===== config.mk =====
export PLATFORM = asap7
export DESIGN_NAME = fft_frame_ctrl
export DESIGN_NICKNAME = d
export VERILOG_FILES = /design/src/rtl/fft_frame_ctrl.sv
export SDC_FILE = /design/constraint.sdc
export NUM_CORES = 1
export LEC_CHECK = 0
export ABC_AREA = 1
export BUFFER_PORTS_ARGS = -buffer_cell BUFx3_ASAP7_75t_R
export CORE_MARGIN = 1
export CORE_UTILIZATION = 25
export CORNER = BC
export DETAILED_ROUTE_END_ITERATION = 7
export GPL_TIMING_DRIVEN = 0
export PLACE_DENSITY_LB_ADDON = 0.08
export SYNTH_ARGS = -nofsm -noshare
export SYNTH_HDL_FRONTEND = slang
export SYNTH_SLANG_ARGS = --single-unit

===== constraint.sdc =====
# times in ps, capacitances in fF
create_clock -name aclk -period 271 [get_ports aclk]
set_input_delay 0 -clock aclk [delete_from_list [all_inputs] [get_ports aclk]]
set_output_delay 0 -clock aclk [all_outputs]
set_load 5 [all_outputs]

===== src/rtl/fft_frame_ctrl.sv =====
// Frame sequencer wrapped around a streaming FFT core. It sends one config
// word, waits a fixed settle time, then feeds exactly N = 2^L beats into the
// core, zero-padding short frames and dropping the tail of long ones. The
// core output is forwarded with a bin index and length checking.
//
// state   | meaning
// --------+--------------------------------------------------------------
// IDLE    | waiting for start; all streams quiet
// CONFIG  | config word presented to the core until accepted
// WAIT    | fixed CONFIG_LATENCY cycle settle after config accept
// WR      | input samples passed through to the core
// ZP      | short input frame: zero beats sent until N beats total
// DISCARD | long input frame: extra input beats dropped up to tlast
// RD      | core output passed through to m_axis with bin index
module fft_frame_ctrl #(
  parameter int MAX_LOG2_LEN   = 13,
  parameter int CHANNELS       = 2,
  parameter int DATA_WIDTH     = 32,
  parameter int CONFIG_LATENCY = 16,
  parameter int INDEX_WIDTH    = 32
) (
  input  logic                           aclk,
  input  logic                           aresetn,
  input  logic                           start,
  input  logic [4:0]                     cfg_log2_len,
  input  logic                           cfg_inverse,
  input  logic                           clear_err,
  input  logic [CHANNELS*DATA_WIDTH-1:0] s_axis_tdata,
  input  logic                           s_axis_tvalid,
  input  logic                           s_axis_tlast,
  output logic                           s_axis_tready,
  output logic [15:0]                    m_fft_cfg_tdata,
  output logic                           m_fft_cfg_tvalid,
  input  logic                           m_fft_cfg_tready,
  output logic [CHANNELS*DATA_WIDTH-1:0] m_fft_data_tdata,
  output logic                           m_fft_data_tvalid,
  output logic                           m_fft_data_tlast,
  input  logic                           m_fft_data_tready,
  input  logic [CHANNELS*DATA_WIDTH-1:0] s_fft_data_tdata,
  input  logic                           s_fft_data_tvalid,
  input  logic                           s_fft_data_tlast,
  output logic                           s_fft_data_tready,
  output logic [CHANNELS*DATA_WIDTH-1:0] m_axis_tdata,
  output logic                           m_axis_tvalid,
  output logic                           m_axis_tlast,
  input  logic                           m_axis_tready,
  output logic [INDEX_WIDTH-1:0]         m_index,
  output logic                           busy,
  output logic [15:0]                    frame_count,
  output logic                           err_truncated,
  output logic                           err_len
);

  localparam int DW       = CHANNELS * DATA_WIDTH;
  localparam int CW       = MAX_LOG2_LEN + 1;
  localparam int LATW     = (CONFIG_LATENCY > 1) ? $clog2(CONFIG_LATENCY) : 1;
  localparam int LAT_LOAD = (CONFIG_LATENCY > 0) ? CONFIG_LATENCY - 1 : 0;

  typedef enum logic [2:0] {
    S_IDLE, S_CONFIG, S_WAIT, S_WR, S_ZP, S_DISCARD, S_RD
  } state_t;

  state_t                 state_q, state_d;
  logic [4:0]             log2_q, log2_d;
  logic                   inv_q, inv_d;
  logic [CW-1:0]          remaining_q, remaining_d;
  logic [LATW-1:0]        wait_cnt_q, wait_cnt_d;
  logic [INDEX_WIDTH-1:0] index_q, index_d;
  logic [15:0]            frame_count_q, frame_count_d;
  logic                   err_trunc_q, err_trunc_d;
  logic                   err_len_q, err_len_d;
  logic                   set_trunc, set_len;
  logic [4:0]             len_clamped;
  logic [CW-1:0]          n_full, n_last;
  logic                   at_last_bin;
  logic                   rst_meta_q, rst_sync_q;

  // Reset asserts immediately, releases two clocks after aresetn rises.
  always_ff @(posedge aclk or negedge aresetn) begin
    if (!aresetn) begin
      rst_meta_q <= 1'b0;
      rst_sync_q <= 1'b0;
    end else begin
      rst_meta_q <= 1'b1;
      rst_sync_q <= rst_meta_q;
    end
  end

  // Requested length exponent limited to the range the core supports.
  always_comb begin
    len_clamped = cfg_log2_len;
    if (cfg_log2_len < 5'd3)
      len_clamped = 5'd3;
    else if (cfg_log2_len > 5'(MAX_LOG2_LEN))
      len_clamped = 5'(MAX_LOG2_LEN);
  end

  assign n_full      = CW'(1) << log2_q;
  assign n_last      = n_full - CW'(1);
  assign at_last_bin = (index_q == INDEX_WIDTH'(n_last));

  // State register and all counters/flags.
  always_ff @(posedge aclk or negedge rst_sync_q) begin
    if (!rst_sync_q) begin
      state_q       <= S_IDLE;
      log2_q        <= '0;
      inv_q         <= 1'b0;
      remaining_q   <= '0;
      wait_cnt_q    <= '0;
      index_q       <= '0;
      frame_count_q <= '0;
      err_trunc_q   <= 1'b0;
      err_len_q     <= 1'b0;
    end else begin
      state_q       <= state_d;
      log2_q        <= log2_d;
      inv_q         <= inv_d;
      remaining_q   <= remaining_d;
      wait_cnt_q    <= wait_cnt_d;
      index_q       <= index_d;
      frame_count_q <= frame_count_d;
      err_trunc_q   <= err_trunc_d;
      err_len_q     <= err_len_d;
    end
  end

  // Next-state, counter updates and stream muxing per state.
  always_comb begin
    state_d           = state_q;
    log2_d            = log2_q;
    inv_d             = inv_q;
    remaining_d       = remaining_q;
    wait_cnt_d        = wait_cnt_q;
    index_d           = index_q;
    frame_count_d     = frame_count_q;
    set_trunc         = 1'b0;
    set_len           = 1'b0;
    s_axis_tready     = 1'b0;
    m_fft_cfg_tdata   = '0;
    m_fft_cfg_tvalid  = 1'b0;
    m_fft_data_tdata  = '0;
    m_fft_data_tvalid = 1'b0;
    m_fft_data_tlast  = 1'b0;
    s_fft_data_tready = 1'b0;
    m_axis_tdata      = '0;
    m_axis_tvalid     = 1'b0;
    m_axis_tlast      = 1'b0;

    case (state_q)
      S_IDLE: begin
        index_d = '0;
        if (start) begin
          state_d = S_CONFIG;
          log2_d  = len_clamped;
          inv_d   = cfg_inverse;
        end
      end

      S_CONFIG: begin
        m_fft_cfg_tvalid = 1'b1;
        m_fft_cfg_tdata  = {7'b0, ~inv_q, 3'b0, log2_q};
        if (m_fft_cfg_tready) begin
          state_d    = S_WAIT;
          wait_cnt_d = LATW'(LAT_LOAD);
        end
      end

      S_WAIT: begin
        if (wait_cnt_q == '0) begin
          state_d     = S_WR;
          remaining_d = n_full;
        end else begin
          wait_cnt_d = wait_cnt_q - LATW'(1);
        end
      end

      S_WR: begin
        m_fft_data_tdata  = s_axis_tdata;
        m_fft_data_tvalid = s_axis_tvalid;
        m_fft_data_tlast  = (remaining_q == CW'(1));
        s_axis_tready     = m_fft_data_tready;
        if (s_axis_tvalid && m_fft_data_tready) begin
          remaining_d = remaining_q - CW'(1);
          if (s_axis_tlast) begin
            state_d = (remaining_q > CW'(1)) ? S_ZP : S_RD;
          end else if (remaining_q == CW'(1)) begin
            state_d   = S_DISCARD;
            set_trunc = 1'b1;
          end
        end
      end

      S_ZP: begin
        m_fft_data_tvalid = 1'b1;
        m_fft_data_tlast  = (remaining_q == CW'(1));
        if (m_fft_data_tready) begin
          remaining_d = remaining_q - CW'(1);
          if (remaining_q == CW'(1))
            state_d = S_RD;
        end
      end

      S_DISCARD: begin
        s_axis_tready = 1'b1;
        if (s_axis_tvalid && s_axis_tlast)
          state_d = S_RD;
      end

      S_RD: begin
        m_axis_tdata      = s_fft_data_tdata;
        m_axis_tvalid     = s_fft_data_tvalid;
        m_axis_tlast      = s_fft_data_tlast;
        s_fft_data_tready = m_axis_tready;
        if (s_fft_data_tvalid && m_axis_tready) begin
          index_d = index_q + INDEX_WIDTH'(1);
          if (s_fft_data_tlast) begin
            set_len       = !at_last_bin;
            state_d       = S_IDLE;
            index_d       = '0;
            frame_count_d = frame_count_q + 16'd1;
          end else if (at_last_bin) begin
            set_len = 1'b1;
          end
        end
      end

      default: state_d = S_IDLE;
    endcase

    err_trunc_d = set_trunc | (err_trunc_q & ~clear_err);
    err_len_d   = set_len   | (err_len_q   & ~clear_err);
  end

  assign busy          = (state_q != S_IDLE);
  assign m_index       = index_q;
  assign frame_count   = frame_count_q;
  assign err_truncated = err_trunc_q;
  assign err_len       = err_len_q;

endmodule

# Word-level counts from Yosys, hierarchy flattened

Index checks and enable logic that the tools add are counted.

Equality and inequality tests: 19
Bitwise gates (word level): 6
Magnitude comparators: 3
Mux-type cells: 43
$add $sub $neg: 5
Reductions and logical operators: 17
Shifts and indexed selects: 1

Operators by type and width:

| cell                    | count |
|---|---|
| $mux W64                | 2 |
| $mux W32                | 2 |
| $pmux W32 S2            | 1 |
| $mux W14                | 3 |
| $pmux W14 S3            | 1 |
| $mux W3                 | 11 |
| $add A32 B1 Y32 const B | 1 |
| $eq A32 B14 Y1          | 1 |
| $sub A14 B1 Y14 const B | 2 |
| $pmux W3 S7             | 1 |
| $ne A2 B2 Y1 const B    | 10 |
| $add A16 B1 Y16 const B | 1 |
| $eq A14 B1 Y1 const B   | 1 |
| $gt A14 B1 Y1 const B   | 1 |
| $shl A1 B5 Y14 const A  | 1 |
| $mux W1                 | 13 |
| $mux W5                 | 2 |
| $reduce_and A10 Y1      | 1 |
| $eq A3 B3 Y1 const B    | 3 |
| $mux W9                 | 1 |
| $mux W4                 | 2 |
| $pmux W4 S2             | 1 |
| $eq A3 B2 Y1 const B    | 2 |
| $reduce_and A3 Y1       | 2 |
| 19 further kinds        | 28 |

Input bits: 145
Bits in registers: 79
Word-level logic and storage cells: 105
Output and inout port bits: 202

# Longest topological paths before layout

Gate-level depths: netlist of the first run.

Word-level depth: 8
Mapped depth: 12
Mapped depth without buffers: 11

# Worst setup path before layout of the first run

Ideal clock, no wire load.

Kind: register -> register
Start point: register state_q[1]
End point: register index_q[26], in the netlist m_index[26]
Clock period less this slack: 245.8 ps
Stages on the path, launching flop included: 9
Arrival time: 231.0 ps
Setup slack: 25.2 ps
Library setup time: 14.9 ps
Path through: DFFASRHQNx1 NAND3x2 OAI21x1 NAND3x2 NOR3x2 NAND3x2 NOR2x2 AO21x1 NOR2x1

Longest elaborated chain between the ends: 3
Elaborated cells on any way between the ends: 6
Classes of those cells: 2 x eq/ne; 1 x mux; 3 x reduce/logical

RTL lines:

| what                                                                       | RTL line | text |
|---|---|---|
| start, declared                                                            | 63       | `state_t state_q, state_d;` |
| start signal, assigned                                                     | 115      | `state_q <= state_d;` |
| $eq A3 B3 Y1 / $logic_not A3 Y1 (equally long branches)                    | 149      | `case (state_q)` |
| $ne A2 B2 Y1 (no source line) / $reduce_bool A2 Y1 (equally long branches) | --       |  |
| $reduce_and A2 Y1 (no source line)                                         | --       |  |
| end signal, assigned                                                       | 120      | `index_q <= index_d;` |
| end, declared                                                              | 68       | `logic [INDEX_WIDTH-1:0] index_q, index_d;` |

Several ways; a longest one is shown, not always the timed one.
A chain may end at the register's enable or synchronous reset.

# Worst setup path after layout of the first run

Start point: register state_q[0]
End point: register remaining_q[6]

Longest elaborated chain between the ends: 3
Elaborated cells on any way between the ends: 9
Classes of those cells: 6 x eq/ne; 1 x mux; 2 x reduce/logical

RTL lines:

| what                                                                       | RTL line | text |
|---|---|---|
| $eq A3 B2 Y1 / $eq A3 B3 Y1 (equally long branches)                        | 149      |  |
| $ne A2 B2 Y1 (no source line) / $reduce_bool A3 Y1 (equally long branches) | --       |  |
| $reduce_and A4 Y1 (no source line)                                         | --       |  |
| end signal, assigned                                                       | 118      | `remaining_q <= remaining_d;` |
| end, declared                                                              | 66       | `logic [CW-1:0] remaining_q, remaining_d;` |

Several ways; a longest one is shown, not always the timed one.

==> flow_metrics.tcl, run 1 <==
set metrics [dict create \
    p_per_area_nw_per_um2 23600 \
    grt_usage 0.0808 \
    netlist_instances 804 \
    fin_setup_tns_ps 0 \
    hold_viol 0 \
    ys_seq_elements 78 \
    dpl.hpwl_microns 2650 \
    multi_input_area_sq_um 56.8 \
    cap_violations 0 \
    cp_top_family "buffers and inverters" \
    rows 71 \
    start_kind "flop" \
    path_buf_inv 4 \
    maxSlewHeadroom 0.778 \
    fp.dieH_microns 21.5 \
    end_kind "flop" \
    cp_common_cell "OAI21x1" \
    drt_iter0_drc 159 \
    synth_comb_area_leader "simple AND/OR/NAND/NOR gates" \
    p_leak_nw 86.5 \
    fin_nets 1439 \
    clk_latency_ps 50 \
    ys_warn_count 1 \
    tritoncts "built" \
    arrival_ps 298 \
    die_x_microns 21.5 \
    setup_viol_count_final 0 \
    drive_gt1_frac 0.469 \
    placed_cell_area_sq_um 133 \
    holdWs_ps 3.04 \
    start_util 0.255 \
    synth_xor_area_frac 0.0354 \
    cts_num_sinks 78 \
    worst_path_max_delay_cell "DFFASRHQNx1" \
    cts_inserted_buffers 9 \
    grt_pass1_wl_microns 4710 \
    drcViolationCount 0 \
    cts.root.buffer_cell "BUFx4" \
    rsz0062_at_grt "false" \
    synth_adder_area_share 0 \
    ys_types 34 \
    final_common_cell "BUFx3" \
    stdcell_area_sq_um 139 \
    fp.dieArea_sq_um 462 \
    grt_max_degree 37 \
    fillers 2010 \
    crit_type "reg2reg" \
    required_ps 306 \
    n_antenna_cell 0 \
    synth-compound-area-share 0.165 \
    outcome "complete, no violations" \
    worst_pin_slew_ps 71.1 \
    synth-seq-area-share 0.311 \
    yosys.area_share.simple 0.396 \
    fmax_mhz 3800 \
    cts.htree.levels 3 \
    vias 8942 \
    syn_avg_cell_area_sq_um 0.118 \
    period_needed_ps 263 \
    firstDrtPassIters 2 \
    routed_via_density 6.21 \
    worstHoldPathType "in2reg" \
    final.period_utilization 0.972 \
    path_cells "BUFx6f > INVx2 > AND3x1 > INVx1 > AO21x1 > OAI21x1 > NOR2x1 > BUFx3 > OA21x2 > OAI21x1" \
    syn_to_final_growth_pct 46.5 \
    layout_common_cells "BUFx3, AND3x1, INVx1, AND2x2, BUFx2" \
    overflow 0 \
    crit_fanout 10 \
    clockBufferDepth 2 \
    placement.io_buffers 335 \
    clkTransAtPathRegs_ps 20 \
    synth_area_sq_um 95.0 \
    wl_per_cell_microns 2.21 \
    finClkSkew_ps 3.72 \
    core_area_sq_um 373 \
    regArea_sq_um 29.6 \
    peakVddDrop_mv 4.98 \
    wl_microns 3180 \
    pin_count 347 \
    slew_viol_final 0 \
    grt_pass1_vias 8284 \
    critPathMaxStageDelay_ps 44 \
    antenna_left 0 \
    gp_congestion 0.545 \
]
[state kept, by name (all words and copies together), names as in the netlist]
name	flops
m_index	32
frame_count	16
remaining_q	14
log2_q	4
wait_cnt_q	4
state_q	3
err_len	1
err_truncated	1
inv_q	1
rst_meta_q	1
rst_sync_q	1
[synth_stat cells, drive strengths merged]
library cell | count | area share
AND3 | 124 | 0.11
INV | 116 | 0.055
AND2 | 91 | 0.084
DFFASRHQN | 78 | 0.31
NOR2 | 73 | 0.068
NAND2 | 56 | 0.052
AO21 | 48 | 0.044
BUF | 46 | 0.037
OAI21 | 38 | 0.047
OA21 | 25 | 0.027
XOR2 | 21 | 0.035
NAND3 | 14 | 0.029
AND4 | 13 | 0.014
AOI21 | 13 | 0.016
NOR3 | 10 | 0.018
OR4 | 8 | 0.0086
AO22 | 6 | 0.0083
AOI22 | 5 | 0.0077
OR5 | 5 | 0.0061
AOI211 | 3 | 0.0055
OA211 | 3 | 0.0037
OAI22 | 3 | 0.0046
AND5 | 1 | 0.0012
AO32 | 1 | 0.0012
OR3 | 1 | 0.00092
TIEHI | 1 | 0.00046
TIELO | 1 | 0.00046
[final timing paths]
kind | start | cells past startpoint | slack, ps | to
hold reg to reg | rst_meta_q | 1 | 31 | rst_sync_q
setup reg to reg | state_q[0] | 10 | 8 | remaining_q[6]
setup / recovery | state_q[0] | 10 | 8 | remaining_q[6]
min in group asynchronous | aresetn | 7 | 9 | rst_meta_q
hold / removal | s_axis_tlast | 6 | 3 | state_q[1]
max in group asynchronous | rst_sync_q | 3 | 141 | frame_count[13]
[layout make-up]
class / count / area share
clock inverter: 3 / 0.00188
sequential: 78 / 0.212
tie: 90 / 0.0283
multi-input combinational: 562 / 0.408
timing repair buffer: 391 / 0.244
buffer: 46 / 0.0252
tap: 142 / 0.0297
clock buffer: 13 / 0.0129
inverter: 116 / 0.0375
[report_power, final]
part           internal, mW  total (mW)  leakage (nW)  switching [mW]
Sequential            0.465       0.564          8.42          0.0991
Combinational          1.00        2.38          76.4            1.38
Clock                 0.177       0.347          1.72           0.170
[repair_timing]
item | 4_1_cts | 5_1_grt
pin swaps | 1 | 0
hold buffers | 47 | 0
resized for setup | 0 | 1
setup buffers | 3 | 4
setup endpoints to repair | 11 | 2
hold endpoints to repair | 24 | 0
[stage by stage]
step           cells   util  power (mW)  worst slack, ps
3_5_place_dp    1371  0.357        2.88            -3.65
6_report        1441  0.374        3.29             7.61
4_1_cts         1437  0.372        3.29             7.84
2_1_floorplan    892      -        2.32             25.2
3_3_place_gp    1369  0.355        2.89            -4.05
5_1_grt         1441  0.374        3.43           0.0581
[worst reg2reg max path, delay by kind of cell (launching register included)]
family / cells / stage delay [ps]
flip-flops: 1 / 44
buffers and inverters: 4 / 83
AND/OR/NAND/NOR: 2 / 62
AO/OA/AOI/OAI: 4 / 60
[metal layers]
| metal | track usage | wire, microns |
|---|---|---|
| M5 | 0.0226 | 137 |
| M2 | 0.180 | 1210 |
| M3 | 0.160 | 1460 |
| M4 | 0.0319 | 378 |
| M6 | 0 | 0 |
| M7 | 0 | 0 |
[logic make-up (layout without fill, tap and decap cells)]
logic type,Yosys count,in the layout
and+or+nand+nor,396,396
buffers and inverters,162,569
AOI/OAI and AO/OA,145,145
DFF,78,78
xor gates and xnor gates,21,21
other,2,90
No activity file was read; power rests on OpenSTA's default activity.
==> inputs of run 2 (changes only) <==
--- a/config.mk
+++ b/config.mk
@@ -13,6 +13,7 @@
 export DETAILED_ROUTE_END_ITERATION = 7
 export GPL_TIMING_DRIVEN = 0
 export PLACE_DENSITY_LB_ADDON = 0.08
+export SETUP_SLACK_MARGIN = 15.0
 export SYNTH_ARGS = -nofsm -noshare
 export SYNTH_HDL_FRONTEND = slang
 export SYNTH_SLANG_ARGS = --single-unit
==> constraint.sdc (replaced) <==
# times in ps, capacitances in fF
create_clock -name aclk -period 271 [get_ports aclk]
set_input_delay 27.1 -clock aclk [delete_from_list [all_inputs] [get_ports aclk]]
set_output_delay 27.1 -clock aclk [all_outputs]
set_load 5 [all_outputs]
==> run 2 against run 1 <==
- clock skew increased by 0.097 ps
- flip-flop and latch count unchanged
- final cell count decreased by 1.6%
- non-clock buffer count decreased by 23
- total power increased by 2.0%
- sequential share of layout area about the same
- wire length decreased by 0.31%
- critical path type unchanged
- critical endpoint is now frame_count[10]
- largest cell class unchanged
- largest power group unchanged
==> flow_metrics.tcl, run 2 (synthesis results as in run 1) <==
set metrics [dict create \
    outcome "complete, no violations" \
    crit_fanout 4 \
    start_kind "flop" \
    wl_microns 3170 \
    cp_top_family "simple AND/OR/NAND/NOR gates" \
    grt_usage 0.0806 \
    overflow 0 \
    syn_to_final_growth_pct 46.4 \
    p_per_area_nw_per_um2 24100 \
    fin_nets 1416 \
    drive_gt1_frac 0.466 \
    cts.htree.levels 3 \
    crit_cells 11 \
    final_common_cell "BUFx3" \
    cts.root.buffer_cell "BUFx4" \
    rsz0062_at_grt "true" \
    finalWorstSetupSlack_ps 21.5 \
    antenna_left 0 \
    n_antenna_cell 0 \
    fillers 2009 \
    crit_type "reg2reg" \
    slew_viol_final 0 \
    grt_pass1_wl_microns 4680 \
    required_ps 308 \
    period_needed_ps 249 \
    maxSlewHeadroom 0.784 \
    drt_iter0_drc 186 \
    drcViolationCount 0 \
    gp_congestion 0.545 \
    clkTransAtPathRegs_ps 20 \
    path_cells "BUFx3 > NOR3x2 > BUFx6f > AND3x2 > INVx1 > NOR2x1 > AND3x4 > NAND2x1 > NOR2x1 > NAND2x1 > XOR2x2" \
    fp.dieArea_sq_um 462 \
    cts_inserted_buffers 9 \
    worst_path_max_delay_cell "DFFASRHQNx1" \
    grt_max_degree 37 \
    layout_common_cells "BUFx3, AND3x1, INVx1, AND2x2, TIEHIx1" \
    firstDrtPassIters 4 \
    peakVddDrop_mv 5.01 \
    hold_viol 0 \
    setup_viol_count_final 0 \
    fp.dieH_microns 21.5 \
    p_leak_nw 87.5 \
    start_util 0.255 \
    core_area_sq_um 373 \
    worst_pin_slew_ps 69.2 \
    end_kind "flop" \
    clockBufferDepth 2 \
    largest_reg_flops 32 \
    arrival_ps 287 \
    placement.io_buffers 335 \
    tritoncts "built" \
    cap_violations 0 \
    final.period_utilization 0.921 \
    cts_num_sinks 78 \
    dp_slack_ps -3.65 \
    path_buf_inv 3 \
    pin_count 347 \
    wl_per_cell_microns 2.24 \
    grt_pass1_vias 8083 \
    worstHoldPathType "in2reg" \
    vias 8781 \
    die_x_microns 21.5 \
    finClkSkew_ps 3.82 \
    rows 71 \
    reg2reg_depth 11 \
    holdWs_ps 3.04 \
    routed_via_density 6.19 \
    dpl.hpwl_microns 2650 \
    clk_latency_ps 50 \
    whs_path_depth 3 \
    critPathMaxStageDelay_ps 56 \
    fmax_mhz 4010 \
]
run 2: cell types whose count changed in the layout (fill, tap and decap cells not counted), sizes merged:
cell	before	now
BUF	450	427
run 2: stage by stage:
stage / utilization / area, sq um / instances / TNS (ps) / total power, mW
2_1_floorplan: - / 98.9 / 892 / 0 / 2.32
4_1_cts: 0.369 / 138 / 1407 / 0 / 3.33
5_1_grt: 0.373 / 139 / 1418 / 0 / 3.49
3_5_place_dp: 0.357 / 133 / 1371 / -21.1 / 2.88
3_3_place_gp: 0.355 / 132 / 1369 / -25.3 / 2.89
6_report: 0.373 / 139 / 1418 / 0 / 3.36
run 2: worst min-delay path, delay by kind of cell:
| kind | cells | cell delay [ps] |
|---|---|---|
| compound gates | 1 | 18 |
| buf+inv | 2 | 19 |
run 2: path summary, 6_finish.rpt:
check                             endpoint  slack, ps       start
max reg2reg                frame_count[10]         22  state_q[1]
max                        frame_count[10]         22  state_q[1]
min                          err_truncated          3   clear_err
max in group asynchronous  frame_count[13]        143  rst_sync_q
min in group asynchronous       rst_meta_q         13     aresetn
min reg2reg                     rst_sync_q         31  rst_meta_q
run 2: repair_timing:
| action | 4_1_cts | 5_1_grt |
|---|---|---|
| endpoints found under the hold margin | 6 | 1 |
| pin swaps | 0 | 2 |
| resized for setup | 23 | 25 |
| setup buffers | 8 | 9 |
| endpoints found under the setup margin | 145 | 110 |
| hold buffers | 12 | 2 |
run 2: layout make-up:
cell class	instances	area, sq um	area share
buffer	46	4.20	0.0302
multi-input combinational	562	57.4	0.412
clock inverter	3	0.262	0.00189
tie	90	3.94	0.0283
inverter	116	5.26	0.0378
sequential	78	29.6	0.213
clock buffer	13	1.79	0.0129
timing repair buffer	368	32.6	0.234
tap	142	4.14	0.0298
run 2: routing by layer:
metal,part of all wire,vias up,track usage,wire length (microns)
M1,-,3466,-,-
M2,0.38,4658,0.183,1210
M3,0.44,514,0.155,1410
M4,0.12,143,0.0329,395
M5,0.049,0,0.0241,154
M6,0,0,0,0
M7,0,-,0,0
run 2: report_power, final:
group          switching, mW  internal, mW  total, mW
sequential            0.0974         0.465      0.562
clock                  0.169         0.177      0.346
combinational           1.40          1.05       2.45
total                   1.67          1.69       3.36
==> inputs of run 3 (changes only) <==
--- a/config.mk
+++ b/config.mk
@@ -7,6 +7,7 @@
 export LEC_CHECK = 0
 export ABC_AREA = 1
 export BUFFER_PORTS_ARGS = -buffer_cell BUFx3_ASAP7_75t_R
+export CORE_ASPECT_RATIO = 1.5
 export CORE_MARGIN = 1
 export CORE_UTILIZATION = 25
 export CORNER = BC
==> run 3 against run 2 <==
- clock power up 3%
- final cell count is 1.3% higher
- core utilization down 0.72 points
- critical path type is now reg2out
- largest cell class unchanged
- sequential power about the same
==> flow_metrics.tcl, run 3 (synthesis results as in run 1) <==
set metrics [dict create \
    finalPower_mw 3.31 \
    fmax_mhz 3970 \
    maxSlewHeadroom 0.740 \
    comb_power_share 0.722 \
    grt_pass1_vias 8073 \
    fin_setup_tns_ps 0 \
    fp.dieH_microns 25.9 \
    largest_reg_flops 32 \
    worstReg2RegEnd "m_index[24]" \
    die_x_microns 17.9 \
    core_area_sq_um 377 \
    cts_inserted_buffers 9 \
    vias 8761 \
    placement.io_buffers 335 \
    grt_max_degree 40 \
    start_util 0.252 \
    pwr-share-seq 0.171 \
    peakVddDrop_mv 8.58 \
    cp_top_family "buffers and inverters" \
    drcViolationCount 0 \
    fillers 2000 \
    p_leak_nw 85.5 \
    cts_num_sinks 78 \
    outcome "complete, no violations" \
    pin_count 347 \
    final.period_utilization 0.929 \
    cts.htree.levels 3 \
    crit_cells 7 \
    fin_nets 1400 \
    layout_common_cells "BUFx3, AND3x1, INVx1, AND2x2, TIEHIx1" \
    crit_fanout 10 \
    slew_viol_final 0 \
    holdWs_ps 6.13 \
    drt_iter0_drc 153 \
    cap_violations 0 \
    grt_usage 0.0869 \
    path_cells "BUFx6f > INVx3 > AND3x2 > NOR2x2 > BUFx3 > NOR2x1 > BUFx3" \
    rows 88 \
    p_per_area_nw_per_um2 24000 \
    hold_viol 0 \
    start_kind "flop" \
    fp.dieArea_sq_um 464 \
    finalNonFillerCells 1436 \
    n_antenna_cell 0 \
    setup_viol_count_final 0 \
    swShare 0.502 \
    drive_gt1_frac 0.456 \
    path_buf_inv 4 \
    p_clk_frac 0.108 \
    critPathMaxStageDelay_ps 42 \
    clockBufferDepth 2 \
    timing.rr.start "m_index[0]" \
    cp_common_cell "BUFx3" \
    tritoncts "built" \
    crit_type "reg2out" \
    overflow 0 \
    routed_via_density 6.10 \
    worstHoldPathType "in2reg" \
    firstDrtPassIters 3 \
    wl_per_cell_microns 2.38 \
    clk_latency_ps 43 \
    finClkSkew_ps 3.35 \
    p_int_mw 1.65 \
    reg2reg_depth 9 \
    worst_pin_slew_ps 83.1 \
    rsz0062_at_grt "true" \
    period_needed_ps 252 \
    dp.cells 1405 \
    end_kind "primary output" \
    r2r_setup_slack_ps 23 \
    wl_microns 3410 \
    crit_start "state_q[2]" \
    arrival_ps 225 \
    cts.root.buffer_cell "BUFx8" \
    worst_path_max_delay_cell "DFFASRHQNx1" \
    switchingPower_mw 1.66 \
    grt_pass1_wl_microns 4960 \
    required_ps 244 \
    antenna_left 0 \
    final_common_cell "BUFx3" \
    endpoint "m_fft_data_tlast" \
    gp_congestion 0.593 \
    syn_to_final_growth_pct 45.3 \
    dpl.hpwl_microns 2890 \
    clkTransAtPathRegs_ps 13 \
]
## run 3: cell types whose count changed in the layout (fill, tap and decap cells not counted), moves of 4 or more
cell,previous run,this run
BUFx8,1,10
BUFx3,363,351
BUFx4,9,0
BUFx4f,5,1
INVx3,2,7
## run 3: layer usage
| metal | track usage | up-vias | wire [microns] |
|---|---|---|---|
| M1 | - | 3434 | - |
| M2 | 0.176 | 4605 | 1210 |
| M3 | 0.175 | 522 | 1650 |
| M4 | 0.0351 | 200 | 326 |
| M5 | 0.0382 | 0 | 225 |
| M6 | 0 | 0 | 0 |
| M7 | 0 | - | 0 |
## run 3: power groups by stage
stage          sequential (mW)  combinational, mW  clock [mW]
4_1_cts                  0.566               2.39       0.367
5_1_grt                  0.572               2.49       0.381
3_3_place_gp             0.579               2.32           0
6_report                 0.565               2.39       0.356
2_1_floorplan            0.567               1.75           0
3_5_place_dp             0.577               2.32           0
## run 3: timing repair
action | CTS | global route
gates cloned | 0 | 0
endpoints found under the hold margin | 4 | 0
endpoints found under the setup margin | 126 | 114
setup buffers | 7 | 3
resized for setup | 12 | 8
hold buffers | 5 | 0
pin swaps | 1 | 3
## run 3: how the worst min path moves through the flow
stage / endpoint / start / slack, ps / depth (start not counted)
3_3_place_gp: rst_meta_q / aresetn / 19 / 1
6_report: err_truncated / clear_err / 6 / 3
4_1_cts: err_truncated / clear_err / 4 / 3
2_1_floorplan: rst_meta_q / aresetn / 10 / 0
3_5_place_dp: rst_meta_q / aresetn / 20 / 1
5_1_grt: err_truncated / clear_err / 5 / 3
## run 3: layout make-up
class / instances / area, sq um / area share
buffer: 46 / 3.81 / 0.0276
clock buffer: 11 / 1.82 / 0.0132
clock inverter: 5 / 0.394 / 0.00285
inverter: 116 / 5.23 / 0.0379
multi-input combinational: 562 / 56.9 / 0.412
sequential: 78 / 29.6 / 0.214
tap: 176 / 5.13 / 0.0372
tie: 90 / 3.94 / 0.0285
timing repair buffer: 352 / 31.2 / 0.226
## run 3: worst register-to-register path: stages (launching register included)
cell	delay (ps)
DFFASRHQNx1	54
NOR2x1	20
NAND2x1	24
NOR3x1	23
BUFx3	21
AND4x1	24
NAND3x1	20
NOR3x1	19
AND2x2	21
NOR2x1	7
## run 3: through the flow
step                area [sq um]  setup slack, ps   util
floorplan                   98.9             25.2      -
global placement             133           -0.969  0.353
detailed placement           134            0.225  0.355
CTS                          138             9.55  0.365
global route                 138             9.45  0.366
finish                       138             19.3  0.366
